[config.mk]
export PLATFORM = asap7
export DESIGN_NAME = alu_ctrl_mul
export DESIGN_NICKNAME = d
export VERILOG_FILES = /design/src/rtl/alu_ctrl_mul.sv
export SDC_FILE = /design/constraint.sdc
export NUM_CORES = 1
export LEC_CHECK = 0
export BUFFER_PORTS_ARGS = -buffer_cell BUFx2_ASAP7_75t_R
export CAP_MARGIN = 0
export CELL_PAD_IN_SITES_DETAIL_PLACEMENT = 1
export CELL_PAD_IN_SITES_GLOBAL_PLACEMENT = 1
export CORE_MARGIN = 1.2
export CORE_UTILIZATION = 40
export CORNER = WC
export DETAILED_ROUTE_END_ITERATION = 10
export PLACE_DENSITY_LB_ADDON = 0.1
export SLEW_MARGIN = 20
export SYNTH_ARGS = -nofsm -noshare
export SYNTH_HDL_FRONTEND = slang
export SYNTH_SLANG_ARGS = --single-unit
[constraint.sdc]
# times in ps, capacitances in fF
create_clock -name clk_i -period 1397 [get_ports clk_i]
set_input_delay 0 -clock clk_i [delete_from_list [all_inputs] [get_ports clk_i]]
set_output_delay 0 -clock clk_i [all_outputs]
set_load 2 [all_outputs]
[src/rtl/alu_ctrl_mul.sv]
// rtl/alu_ctrl_mul.sv - ALU control decoder with iterative shift-add multiplier for mult/multu
// Decode is combinational; the multiplier stalls the datapath for DATA_W+1 cycles per accept.
module alu_ctrl_mul #(
    parameter int DATA_W = 32,
    parameter int CTRL_W = 5
) (
    input  logic              clk_i,
    input  logic              rst_i,
    input  logic              valid_i,
    input  logic [3:0]        ALUOp_i,
    input  logic [5:0]        funct_i,
    input  logic [DATA_W-1:0] src1_i,
    input  logic [DATA_W-1:0] src2_i,
    output logic [CTRL_W-1:0] ALUCtrl_o,
    output logic              stall_o,
    output logic              done_o,
    output logic [DATA_W-1:0] hi_o,
    output logic [DATA_W-1:0] lo_o
);
    localparam int CNT_W = $clog2(DATA_W) + 1;

    typedef enum logic [1:0] {S_IDLE, S_BUSY, S_DONE} state_t;

    state_t                state_q, state_d;
    logic [2*DATA_W-1:0]   mcand_q, mcand_d;
    logic [2*DATA_W-1:0]   acc_q, acc_d;
    logic [DATA_W-1:0]     mplier_q, mplier_d;
    logic [DATA_W-1:0]     hi_q, hi_d;
    logic [DATA_W-1:0]     lo_q, lo_d;
    logic [CNT_W-1:0]      cnt_q, cnt_d;
    logic                  neg_q, neg_d;

    logic [4:0]            code;
    logic                  is_mul;
    logic                  is_signed;
    logic [DATA_W-1:0]     mag1;
    logic [DATA_W-1:0]     mag2;
    logic [2*DATA_W-1:0]   acc_sum;
    logic [2*DATA_W-1:0]   prod;

    always_comb begin
        code = 5'd0;
        if (ALUOp_i == 4'd0) begin
            case (funct_i)
                6'd32:   code = 5'd0;
                6'd34:   code = 5'd2;
                6'd36:   code = 5'd3;
                6'd37:   code = 5'd4;
                6'd42:   code = 5'd5;
                6'd2:    code = 5'd11;
                6'd6:    code = 5'd12;
                6'd24:   code = 5'd16;
                6'd25:   code = 5'd19;
                default: code = 5'd0;
            endcase
        end else begin
            case (ALUOp_i)
                4'd1:    code = 5'd7;
                4'd2:    code = 5'd1;
                4'd3:    code = 5'd6;
                4'd4:    code = 5'd8;
                4'd5:    code = 5'd9;
                4'd6:    code = 5'd10;
                4'd7:    code = 5'd13;
                4'd8:    code = 5'd14;
                4'd9:    code = 5'd15;
                4'd10:   code = 5'd17;
                4'd11:   code = 5'd18;
                default: code = 5'd0;
            endcase
        end
    end

    assign ALUCtrl_o = CTRL_W'(code);
    assign is_mul    = (ALUOp_i == 4'd0) && ((funct_i == 6'd24) || (funct_i == 6'd25));
    assign is_signed = (funct_i == 6'd24);

    // The most negative value negates to itself, which reads correctly as an unsigned magnitude.
    assign mag1    = (is_signed && src1_i[DATA_W-1]) ? -src1_i : src1_i;
    assign mag2    = (is_signed && src2_i[DATA_W-1]) ? -src2_i : src2_i;
    assign acc_sum = mplier_q[0] ? (acc_q + mcand_q) : acc_q;
    assign prod    = neg_q ? -acc_sum : acc_sum;

    always_comb begin
        state_d  = state_q;
        mcand_d  = mcand_q;
        acc_d    = acc_q;
        mplier_d = mplier_q;
        hi_d     = hi_q;
        lo_d     = lo_q;
        cnt_d    = cnt_q;
        neg_d    = neg_q;
        case (state_q)
            S_IDLE: begin
                if (valid_i && is_mul) begin
                    state_d  = S_BUSY;
                    mcand_d  = {{DATA_W{1'b0}}, mag1};
                    mplier_d = mag2;
                    acc_d    = '0;
                    cnt_d    = '0;
                    neg_d    = is_signed & (src1_i[DATA_W-1] ^ src2_i[DATA_W-1]);
                end
            end
            S_BUSY: begin
                // Multiplicand is pre-shifted each step, so it always carries weight 2^cnt.
                acc_d    = acc_sum;
                mcand_d  = mcand_q << 1;
                mplier_d = mplier_q >> 1;
                cnt_d    = cnt_q + 1'b1;
                if (cnt_q == CNT_W'(DATA_W - 1)) begin
                    state_d      = S_DONE;
                    {hi_d, lo_d} = prod;
                end
            end
            S_DONE:  state_d = S_IDLE;
            default: state_d = S_IDLE;
        endcase
    end

    always_ff @(posedge clk_i) begin
        if (rst_i) begin
            state_q  <= S_IDLE;
            mcand_q  <= '0;
            acc_q    <= '0;
            mplier_q <= '0;
            hi_q     <= '0;
            lo_q     <= '0;
            cnt_q    <= '0;
            neg_q    <= 1'b0;
        end else begin
            state_q  <= state_d;
            mcand_q  <= mcand_d;
            acc_q    <= acc_d;
            mplier_q <= mplier_d;
            hi_q     <= hi_d;
            lo_q     <= lo_d;
            cnt_q    <= cnt_d;
            neg_q    <= neg_d;
        end
    end

    assign stall_o = !rst_i & (((state_q == S_IDLE) & valid_i & is_mul) | (state_q == S_BUSY));
    assign done_o  = (state_q == S_DONE);
    assign hi_o    = hi_q;
    assign lo_o    = lo_q;
endmodule
## Word level (Yosys, flattened, before mapping)

Memories as Yosys holds them, arrays and structs flattened.
Cells that the tools add are included.

- Register bits: 233
- ROM bits: 80
- Bits of input ports: 77
- Output and inout bits: 71
- Word-level logic and storage cells: 63
- Memories kept: 1

- $add $sub $neg: 5
- Equality and inequality tests: 13
- Multiplexer cells: 17
- Bitwise operators: 6
- Reductions and logical operators: 13

Memories:

| name | depth | bits a word | read ports | clocked after memory_dff | wr ports | RTL line | source |
|---|---|---|---|---|---|---|---|
| (name not given) | 16 | 5 | 1 | 0 | 0 | 57 | `case (ALUOp_i)` |

Operator list:

| kind | number |
|---|---|
| $mux W64 | 4 |
| $pmux W64 S2 | 2 |
| $mux W32 | 3 |
| $add A64 B64 Y64 | 1 |
| $neg A32 Y32 | 2 |
| $neg A64 Y64 | 1 |
| $pmux W32 S2 | 1 |
| $pmux W5 S8 | 1 |
| $eq A6 B6 Y1 const B | 4 |
| $eq A6 B5 Y1 const B | 3 |
| $pmux W6 S2 | 1 |
| $reduce_and A2 Y1 | 4 |
| $add A6 B1 Y6 const B | 1 |
| $eq A6 B2 Y1 const B | 1 |
| $eq A6 B3 Y1 const B | 1 |
| $mux W6 | 1 |
| $mux W5 | 1 |
| $and A1 B1 Y1 | 4 |
| $logic_and A1 B1 Y1 | 4 |
| $logic_not A4 Y1 | 1 |
| $mux W2 | 2 |
| $ne A2 B2 Y1 const B | 2 |
| $pmux W2 S2 | 1 |
| $eq A2 B1 Y1 const B | 1 |
| 7 further kinds | 7 |

## Depth between registers and ports, before layout

Gate-level depths: netlist (run 1).

- Depth in word-level cells: 6
- Gate-level depth with buffers: 19
- Gate-level depth less buffers: 15

## Least setup slack after synthesis (run 1)

No wires, ideal clock.

- Kind: register to register
- Start point: register acc_q[0]
- End point: register hi_q[23], in the netlist hi_o[23]
- Arrival time: 1,017.8 ps
- Data required time: 1,389.1 ps
- Setup slack: 371.2 ps
- Stages on the path, launching flop included: 19
- Period minus slack after synthesis: 1,025.8 ps
- Cell sequence: DFFHQNx1 -> BUFx4f -> NOR2x1 -> FAx1 -> OAI21x1 -> AO21x1 -> XOR2x2 -> NOR2x1 -> XNOR2x2 -> OR5x1 -> OR5x1 -> OR5x1 -> BUFx6f -> OR4x1 -> OR5x2 -> OA21x2 -> XOR2x1 -> OA211x2 -> BUFx6f

- Word-level cells in the longest chain between the ends: 4

RTL lines:

| what | RTL line | source |
|---|---|---|
| from (decl) | 26 | `logic [2*DATA_W-1:0] acc_q, acc_d;` |
| from (signal assigned) | 124 | `acc_q <= '0;` |
| from (signal assigned) | 133 | `acc_q <= acc_d;` |
| $add A64 B64 Y64 | 81 | `assign acc_sum = mplier_q[0] ? (acc_q + mcand_q) : acc_q;` |
| $mux W64 (*) | 81 |  |
| $neg A64 Y64 | 82 | `assign prod = neg_q ? -acc_sum : acc_sum;` |
| $mux W64 (*) | 82 |  |
| to (signal assigned) | 135 | `hi_q <= hi_d;` |
| to (decl) | 28 | `logic [DATA_W-1:0] hi_q, hi_d;` |

Every way passes the cells marked *; elsewhere a longest branch is shown, timed or not.
A chain may end at the register's enable or synchronous reset.

## Worst setup path after layout (run 1)

- Start point: register acc_q[0]
- End point: register hi_q[19], in the netlist hi_o[19]

Same word-level chain as after synthesis.

==> flow_metrics.tcl, run 1 <==
set metrics [dict create \
    status "finished, final reports clean" \
    gp_congestion 0.612 \
    finalSetupTns_ps 0 \
    drt_iter0_drc 671 \
    p_seq_share_pct 46.2 \
    die_h_microns 31.9 \
    drt-total-wl_microns 10700 \
    route.antenna.remaining_nets 0 \
    avgSynthCellArea_sq_um 0.120 \
    ys.flop_type "DFFHQNx1" \
    crit_end "hi_o[19]" \
    yosysMostFrequentCell "BUFx2" \
    register_area_sq_um 68.0 \
    fin_ws_ps 281 \
    port_buffers 147 \
    cp_cell_sequence "NOR2x1, FAx1, OAI21x1, AO21x1, XOR2x2, NOR2x1, XNOR2x2, OR5x1, OR5x1, OR5x1, OR4x1, OR5x2, OA21x2, XOR2x1, OA211x2" \
    fin_nets 3101 \
    final_util_pct 43.3 \
    slowest_stage "OR5x1" \
    ir_worst_vdd_uv 694 \
    cp.required_ps 1523 \
    hold_viol 0 \
    row_count 108 \
    setup_violations 0 \
    worstMarginPinSlew_ps 251 \
    fin_crit_ps 1116 \
    cts.sinks 233 \
    root_buffer "BUFx8" \
    dp_slack_ps 291 \
    powerDensity_nw_per_um2 913 \
    cpMostUsedCell "OR5x1" \
    grt_max_degree 82 \
    start_util_pct 40.5 \
    switching_share_pct 23.0 \
    area_growth_pct 6.82 \
    clk_latency_ps 136 \
    grt_setup_unrepaired "no" \
    reg2reg_depth 15 \
    syn-num-nets 2981 \
    cts_tree "done" \
    cts_buffers 18 \
    core_region_area_sq_um 858 \
    fmax_ghz 0.896 \
    grt_pass1_wl_microns 15600 \
    rr_endpoint "hi_o[19]" \
    skew_ps 15.5 \
    p_clk_share_pct 45.8 \
    syn-instance-count 2903 \
    reg2reg_setup_slack_ps 281 \
    postCtsSetupBuffers 0 \
    clk_pin_slew_worst_paths_ps 24 \
    die_w_microns 31.9 \
    synth_largest_area_cell "DFFHQNx1" \
    drc 0 \
    synth_top_area_share_pct 19.6 \
    slew_violations 0 \
    synth_area_sq_um 347 \
    synthArstFlopShare_pct 0 \
    fill_cells 5581 \
    grt_pass1_vias 26100 \
    synthTopCellsByArea "DFFHQNx1 (20%), XNOR2x2 (7.5%), BUFx2 (5.5%)" \
    synth_seq_cells 233 \
    synth_cell_types 48 \
    r2r-start "acc_q[0]" \
    overflow 0 \
    crit_arrival_ps 1242 \
    dieArea_sq_um 1020 \
    ios 148 \
    path_class "reg2reg" \
    wl_per_cell_microns 3.24 \
    ctsHtreeMaxLevel 1 \
    synth_seq_area_share_pct 19.6 \
    startpoint_type "flop" \
    max_slew_margin_pct 21.6 \
    vias 28500 \
    cts_buffer_depth 3 \
    fin_total_pwr_uw 339 \
    crit_start "acc_q[0]" \
    drive_above_1_share_pct 44.2 \
    power.internal_uw 255 \
    detail_route.vias_per_cell 8.63 \
    drt_pass1_iterations 5 \
    ys_warn_count 1 \
    grtUsageTotal_pct 12.3 \
    combPwrFrac_pct 8.0 \
    synth_common_cells "BUFx2 (261), DFFHQNx1 (233), AND2x2 (216), INVx1 (198), AO21x1 (169)" \
    period_share_pct 79.9 \
    dp_hpwl_microns 8120 \
    setup.worst_path.end_class "flop" \
    cellLeakagePower_uw 5.44 \
    max_stage_delay_ps 128 \
    crit_path_max_fanout 10 \
    maxCapViolCount 0 \
    multi_input_area_sq_um 249 \
    p_sw_uw 78.1 \
    n_antenna_cell 0 \
    hp-class "in2reg" \
]
==> how the worst min path moves through the flow <==
stage / startpoint / depth (start not counted) / endpoint
after global placement: rst_i / 2 / acc_q[62]
after floorplan: ALUOp_i[0] / 2 / ALUCtrl_o[2]
after detailed placement: rst_i / 2 / acc_q[62]
final: src1_i[13] / 7 / mcand_q[13]
after global routing: src1_i[3] / 7 / mcand_q[3]
after CTS: src2_i[11] / 7 / mplier_q[11]
==> kinds of logic (layout without fill, tap and decap cells) <==
logic type                 Yosys count  count (layout)  synth area share (%)
AOI/OAI and AO/OA                  818             818                  29.9
and+or+nand+nor                   1097            1097                  29.5
adders and majority gates           25              25                 0.965
DFF                                233             233                  19.6
xor gates and xnor gates           245             245                  11.3
buffers and inverters              485             616                  8.79
==> per-layer routing <==
layer  up-vias  wire [microns]  track usage [%]
M4         172             592             1.57
M5           2             254             2.12
M2       16400            4010             26.1
M6           0               1                0
M7           -               0                0
M1       10700               -                -
M3        1249            5840             28.7
==> cells in the final DEF (no fill, tap or decap), drive strengths merged, types with 60 or more instances in the layout <==
| cell | synthesis | final |
|---|---|---|
| AND4 | 87 | 87 |
| DFFHQN | 233 | 233 |
| XOR2 | 81 | 81 |
| AND2 | 216 | 216 |
| INV | 198 | 204 |
| NAND2 | 157 | 157 |
| NOR2 | 155 | 155 |
| OA222 | 60 | 60 |
| OR4 | 71 | 71 |
| OR3 | 145 | 145 |
| OAI21 | 71 | 71 |
| OA211 | 95 | 95 |
| OA21 | 117 | 117 |
| BUF | 287 | 411 |
| OR2 | 93 | 93 |
| XNOR2 | 164 | 164 |
| AO21 | 169 | 169 |
| AND3 | 88 | 88 |
==> power by group through the flow <==
stage               sequential (uW)  clock [uW]  combinational, uW
floorplan                       162           0               14.3
global placement                162           0               19.6
detailed placement              162           0               19.7
CTS                             157         157               27.1
global route                    156         163               28.4
finish                          157         155               27.2
==> metrics by stage <==
step | hold slack, ps | area (sq um) | instances
2_1_floorplan | 34.1 | 347 | 2903
3_3_place_gp | 78.0 | 346 | 3056
3_5_place_dp | 77.8 | 346 | 3056
4_1_cts | 1.55 | 370 | 3301
5_1_grt | 3.92 | 371 | 3305
6_report | 9.96 | 371 | 3305
==> sequential cells by signal (all words and copies together) (netlist names) <==
signal	count
lo_o	32
hi_o	32
state_q	2
mplier_q	32
acc_q	64
cnt_q	6
neg_q	1
mcand_q	64
==> cell type report <==
cell class              instances  area share (%)
repair buffers                387            7.93
inverters                     198            2.36
clock buffers                  24            1.89
well taps                     271            2.13
clock inverters                 7           0.299
multi-input cells            2185            67.1
flip-flops and latches        233            18.3
==> critical path: cells and delay by family, from the launching register on <==
kind	cells	cell delay, ps
compound gates	4	187
flops	1	122
xor+xnor	3	140
simple gates	7	592
fa+ha+maj	1	60
==> what timing repair did <==
item                                   CTS  global route
endpoints found under the hold margin  106             0
setup endpoints to repair                0             0
hold buffers                           214             0
(Power assumes the default switching activity.)
==> run 2, diff against run 1 <==
ABC_AREA = 1   (was default)
clock period = 1100 ps   (was 1397 ps; I/O delays follow)
==> run 2 against run 1 <==
Compared with the run above: sequential power grew 27%; hold slack lost 2.6 ps; clock power grew 15%; routed wire length shrank 13%; die area shrank 6.1%; sequential share of layout area grew 0.95 points; critical path type unchanged; highest routed layer is now M5.
==> flow_metrics.tcl, run 2 <==
set metrics [dict create \
    dieArea_sq_um 954 \
    crit_end "hi_o[5]" \
    period_share_pct 82.0 \
    clk_latency_ps 127 \
    grtUsageTotal_pct 11.5 \
    hold_viol 0 \
    start_util_pct 40.7 \
    p_sw_uw 94.3 \
    fill_cells 5653 \
    status "finished, final reports clean" \
    path_class "reg2reg" \
    crit_family "simple AND/OR/NAND/NOR gates" \
    port_buffers 147 \
    layout_common_cells "INVx1 (514), NOR2x1 (329), BUFx2 (311), NAND2x1 (255), AOI21x1 (243)" \
    r2r-start "acc_q[1]" \
    finalSetupTns_ps 0 \
    ys_warn_count 1 \
    cellLeakagePower_uw 5.14 \
    multi_input_area_sq_um 222 \
    maxCapViolCount 0 \
    fin_crit_ps 902 \
    route.antenna.remaining_nets 0 \
    cts_tree "done" \
    detail_route.vias_per_cell 7.33 \
    root_buffer "BUFx8" \
    grt_max_degree 87 \
    slowest_stage "DFFHQNx1" \
    hp-class "in2reg" \
    grt_setup_unrepaired "no" \
    syn-num-nets 3076 \
    max_stage_delay_ps 96 \
    synthArstFlopShare_pct 0 \
    hold_path_depth 4 \
    clk_pin_slew_worst_paths_ps 25 \
    syn-instance-count 2998 \
    area_growth_pct 8.70 \
    register_area_sq_um 68.0 \
    crit_start "acc_q[1]" \
    core_region_area_sq_um 798 \
    row_count 104 \
    drt_pass1_iterations 5 \
    cts.sinks 233 \
    vias 25400 \
    drt-total-wl_microns 9330 \
    top_regs "acc_q x64, mcand_q x64" \
    drive_above_1_share_pct 31.2 \
    ctsHtreeMaxLevel 1 \
    yosysMostFrequentCell "INVx1" \
    wl_per_cell_microns 2.69 \
    cp_cell_sequence "INVx1, FAx1, INVx1, NAND3x1, NOR2x1, OAI21x1, AOI21x1, OAI21x1, XNOR2x2, OAI21x1, INVx2, NAND2x1, NOR2x1, INVx1, NOR2x2, NAND2x2, NAND2x1, XOR2x2, OA21x2" \
    drt_iter0_drc 302 \
    grt_pass1_vias 24000 \
    synth_seq_area_share_pct 20.9 \
    crit_buf_inv 4 \
    ir_worst_vdd_uv 690 \
    ys.flop_type "DFFHQNx1" \
    setup.worst_path.end_class "flop" \
    fin_hold_ws_ps 7.35 \
    fin_nets 3278 \
    avgSynthCellArea_sq_um 0.108 \
    setup_violations 0 \
    crit_arrival_ps 1001 \
    cts_buffer_depth 3 \
    max_slew_margin_pct 20.8 \
    dp_hpwl_microns 7400 \
    fin_total_pwr_uw 410 \
    drc 0 \
    grt_pass1_wl_microns 13900 \
    ios 148 \
    powerDensity_nw_per_um2 1160 \
    power.internal_uw 310 \
    rr_endpoint "hi_o[5]" \
    synth_cell_types 42 \
    die_w_microns 30.9 \
    slew_violations 0 \
    worstMarginPinSlew_ps 253 \
    cts_buffers 17 \
    startpoint_type "flop" \
    switching_share_pct 23.0 \
    skew_ps 11.8 \
    synth_common_cells "INVx1 (523), NOR2x1 (329), NAND2x1 (255), AOI21x1 (243), AO21x1 (240)" \
    fmax_ghz 1.11 \
    synth_top_area_share_pct 20.9 \
    gp_congestion 0.635 \
    cp.required_ps 1200 \
    p_clk_share_pct 43.8 \
    p_seq_share_pct 48.5 \
    synth_seq_cells 233 \
    final_common_cell "INVx1" \
    synth_largest_area_cell "DFFHQNx1" \
    reg2reg_setup_slack_ps 198 \
    combPwrFrac_pct 7.7 \
    synth_area_sq_um 324 \
    overflow 0 \
    n_antenna_cell 0 \
    synthTopCellsByArea "DFFHQNx1 (21%), NOR2x1 (8.9%), AOI21x1 (8.7%)" \
    die_h_microns 30.9 \
    cp.depth 19 \
    reg2reg_depth 19 \
    final_util_pct 44.2 \
    crit_path_max_fanout 4 \
]
[run 2: layout make-up]
cell class / instances / share of cell area, %
clock inverters: 6 / 0.169
repair buffers: 327 / 6.91
inverters: 529 / 6.65
multi-input cells: 2092 / 63.0
clock buffers: 23 / 1.81
well taps: 261 / 2.16
flip-flops and latches: 233 / 19.3
[run 2: cell families after synthesis]
kind of cell,Yosys count,share of synthesized area (%)
buffers and inverters,673,10.5
adder cells (fa/ha/maj),49,2.00
XOR/XNOR,206,10.2
flip-flops,233,20.9
AO/OA/AOI/OAI,853,28.3
AND/OR/NAND/NOR,984,28.0
[run 2: repair_timing]
item | 4_1_cts | 5_1_grt
gates resized for setup | 0 | 0
hold endpoints to repair | 82 | 4
setup buffers | 0 | 0
hold buffers | 153 | 1
[run 2: how the worst min path moves through the flow]
stage                     from            to  slack (ps)
CTS                 src1_i[18]   mcand_q[18]         0.9
detailed placement  src1_i[31]         neg_q          75
floorplan           ALUOp_i[3]  ALUCtrl_o[4]          32
global placement    src1_i[31]         neg_q          73
global route        src1_i[18]   mcand_q[18]           5
finish                   rst_i      hi_o[12]           7
[run 2: power groups by stage]
stage | clock, uW | sequential [uW] | combinational, uW
after CTS | 182 | 199 | 31.5
after global placement | 0 | 205 | 24.7
after floorplan | 0 | 205 | 18.0
after global routing | 189 | 198 | 33.2
final | 179 | 199 | 31.5
after detailed placement | 0 | 205 | 25.0
[run 2: layer usage]
| metal | GRT usage [%] | part of all wire [%] | up-vias | wire length (microns) |
|---|---|---|---|---|
| M1 | - | - | 9948 | - |
| M2 | 29.3 | 44 | 14300 | 4150 |
| M3 | 22.6 | 46 | 1116 | 4320 |
| M4 | 2.56 | 7.9 | 95 | 735 |
| M5 | 1.26 | 1.4 | 0 | 131 |
| M6 | 0 | 0 | 0 | 0 |
| M7 | 0 | 0 | - | 0 |
[run 2: metrics by stage]
step	instance area, sq um	std cells	setup WS [ps]
final	353	3471	198
after global routing	353	3471	158
after CTS	352	3468	200
after detailed placement	334	3286	207
after global placement	334	3286	224
after floorplan	324	2998	316
[run 2: worst register-to-register path: stages (launching register included)]
cell and delay [ps]:
DFFHQNx1 96, INVx1 42, FAx1 77, INVx1 48, NAND3x1 40, NOR2x1 31, OAI21x1 33, AOI21x1 34
OAI21x1 49, XNOR2x2 66, OAI21x1 38, INVx2 36, NAND2x1 39, NOR2x1 39, INVx1 31, NOR2x2 34
NAND2x2 36, NAND2x1 20, XOR2x2 55, OA21x2 30
==> run 3, diff against run 2 <==
ABC_AREA = 0   (was 1)
clock period = 740 ps   (was 1100 ps; I/O delays follow)
==> run 3 against run 2 <==
Compared with the run above: the flow now finishes with violations (setup timing); die area rose by 6.5%; worst setup slack got worse by 390 ps; sequential cell count did not move; largest cell class unchanged; largest power group unchanged.
==> flow_metrics.tcl, run 3 (same netlist as run 1, synthesis figures left out) <==
set metrics [dict create \
    finalSetupTns_ps -8476 \
    path_class "reg2reg" \
    startpoint_type "flop" \
    top_regs "acc_q x64, mcand_q x64" \
    grt_pass1_vias 30300 \
    grtUsageTotal_pct 13.9 \
    r2r-start "mcand_q[1]" \
    skew_ps 15.8 \
    gp_congestion 0.631 \
    crit_path_max_fanout 5 \
    p_clk_share_pct 45.3 \
    worstMarginPinSlew_ps 226 \
    wl_per_cell_microns 2.98 \
    switching_share_pct 24.1 \
    hold_viol 0 \
    cts_buffers 18 \
    dieArea_sq_um 1020 \
    fin_hold_ws_ps 10.8 \
    grt_pass1_wl_microns 17600 \
    max_slew_margin_pct 29.3 \
    cts_tree "done" \
    die_h_microns 31.9 \
    clk_latency_ps 136 \
    rr_endpoint "hi_o[23]" \
    root_buffer "BUFx8" \
    powerDensity_nw_per_um2 1460 \
    drt-total-wl_microns 12100 \
    drt_iter0_drc 626 \
    fin_ws_ps -193 \
    period_share_pct 126 \
    fmax_ghz 1.07 \
    fin_nets 3852 \
    cellLeakagePower_uw 7.16 \
    port_buffers 147 \
    core_region_area_sq_um 858 \
    grt_max_degree 96 \
    cts_buffer_depth 3 \
    drc 0 \
    route.antenna.remaining_nets 0 \
    grt_setup_unrepaired "yes" \
    final_common_cell "BUFx2" \
    maxCapViolCount 0 \
    n_antenna_cell 0 \
    setup.worst_path.end_class "flop" \
    overflow 0 \
    drive_above_1_share_pct 56.1 \
    ctsHtreeMaxLevel 1 \
    drt_pass1_iterations 4 \
    violations "setup timing" \
    status "finished with violations" \
    vias 32500 \
    cp.required_ps 861 \
    hold_path_depth 5 \
    dp_hpwl_microns 9410 \
    die_w_microns 31.9 \
    area_growth_pct 24.8 \
    cts.sinks 233 \
    start_util_pct 40.5 \
    hp-class "in2reg" \
    ir_worst_vdd_uv 1230 \
    setup_violations 61 \
    row_count 108 \
    power.internal_uw 473 \
    hold_end "mplier_q[1]" \
    layout_common_cells "BUFx2 (949), DFFHQNx1 (230), AND2x2 (214), INVx1 (193), AO21x1 (163)" \
    reg2reg_setup_slack_ps -193 \
    detail_route.vias_per_cell 8.01 \
    fin_crit_ps 933 \
    slew_violations 0 \
    p_seq_share_pct 46.6 \
    clk_pin_slew_worst_paths_ps 22 \
    p_sw_uw 153 \
    reg2reg_depth 15 \
    ios 148 \
    hold_start "src2_i[31]" \
    crit_arrival_ps 1054 \
    combPwrFrac_pct 8.1 \
]
[run 3: timing repair]
item | 4_1_cts | 5_1_grt
pin swaps | 70 | 49
hold buffers | 209 | 0
hold endpoints to repair | 100 | 0
setup endpoints to repair | 70 | 69
setup buffers | 18 | 27
[run 3: stage by stage]
step	power, uW	setup WS, ps	util, %	instances	area, sq um
finish	633	-193	50.5	4057	434
global route	648	-213	50.5	4057	434
CTS	633	-197	50.0	4030	429
detailed placement	341	-215	46.8	3772	401
global placement	340	-202	46.8	3772	401
floorplan	328	-273	-	2903	348
[run 3: how the worst max path moves through the flow]
stage | endpoint | slack, ps | cells past startpoint | startpoint
floorplan | hi_o[23] | -273 | 18 | acc_q[0]
global placement | hi_o[30] | -202 | 16 | mcand_q[0]
detailed placement | hi_o[30] | -215 | 16 | mcand_q[0]
CTS | hi_o[23] | -197 | 15 | mcand_q[0]
global route | hi_o[23] | -213 | 15 | mcand_q[0]
finish | hi_o[23] | -193 | 15 | mcand_q[1]
[run 3: per-layer routing]
layer	vias to the layer above	routed length (microns)	part of all wire, %	global-route usage (%)
M1	12200	-	-	-
M3	1544	6680	55	33.1
M4	248	691	5.7	1.82
M7	-	0	0	0
M6	0	0	0	0
M5	0	440	3.6	3.33
M2	18600	4270	35	27.9
[run 3: cell type report]
class | count | area, sq um
tap | 271 | 7.90
clock inverter | 8 | 1.87
multi-input combinational | 2185 | 251
sequential | 233 | 68.0
fill | 6283 | 424
timing repair buffer | 1138 | 89.2
clock buffer | 24 | 6.58
inverter | 198 | 8.78
[run 3: worst max-delay path, stage by stage, from the launching register on]
cell,delay (ps)
DFFHQNx1,90
BUFx3,40
OA211x2,55
OR3x1,59
BUFx6f,37
OAI21x1,25
AO21x2,48
NAND3x1,21
OA211x2,57
OR5x1,81
OR5x1,96
OR4x1,75
OR5x2,95
OA21x2,47
XOR2x1,38
OA211x2,49
[run 3: power groups by stage]
| stage | clock network, uW | logic, uW | registers (uW) |
|---|---|---|---|
| after global routing | 300 | 53.1 | 294 |
| after floorplan | 0 | 22.9 | 305 |
| after global placement | 0 | 35.4 | 305 |
| after CTS | 289 | 49.3 | 295 |
| final | 287 | 51.1 | 295 |
| after detailed placement | 0 | 35.9 | 305 |
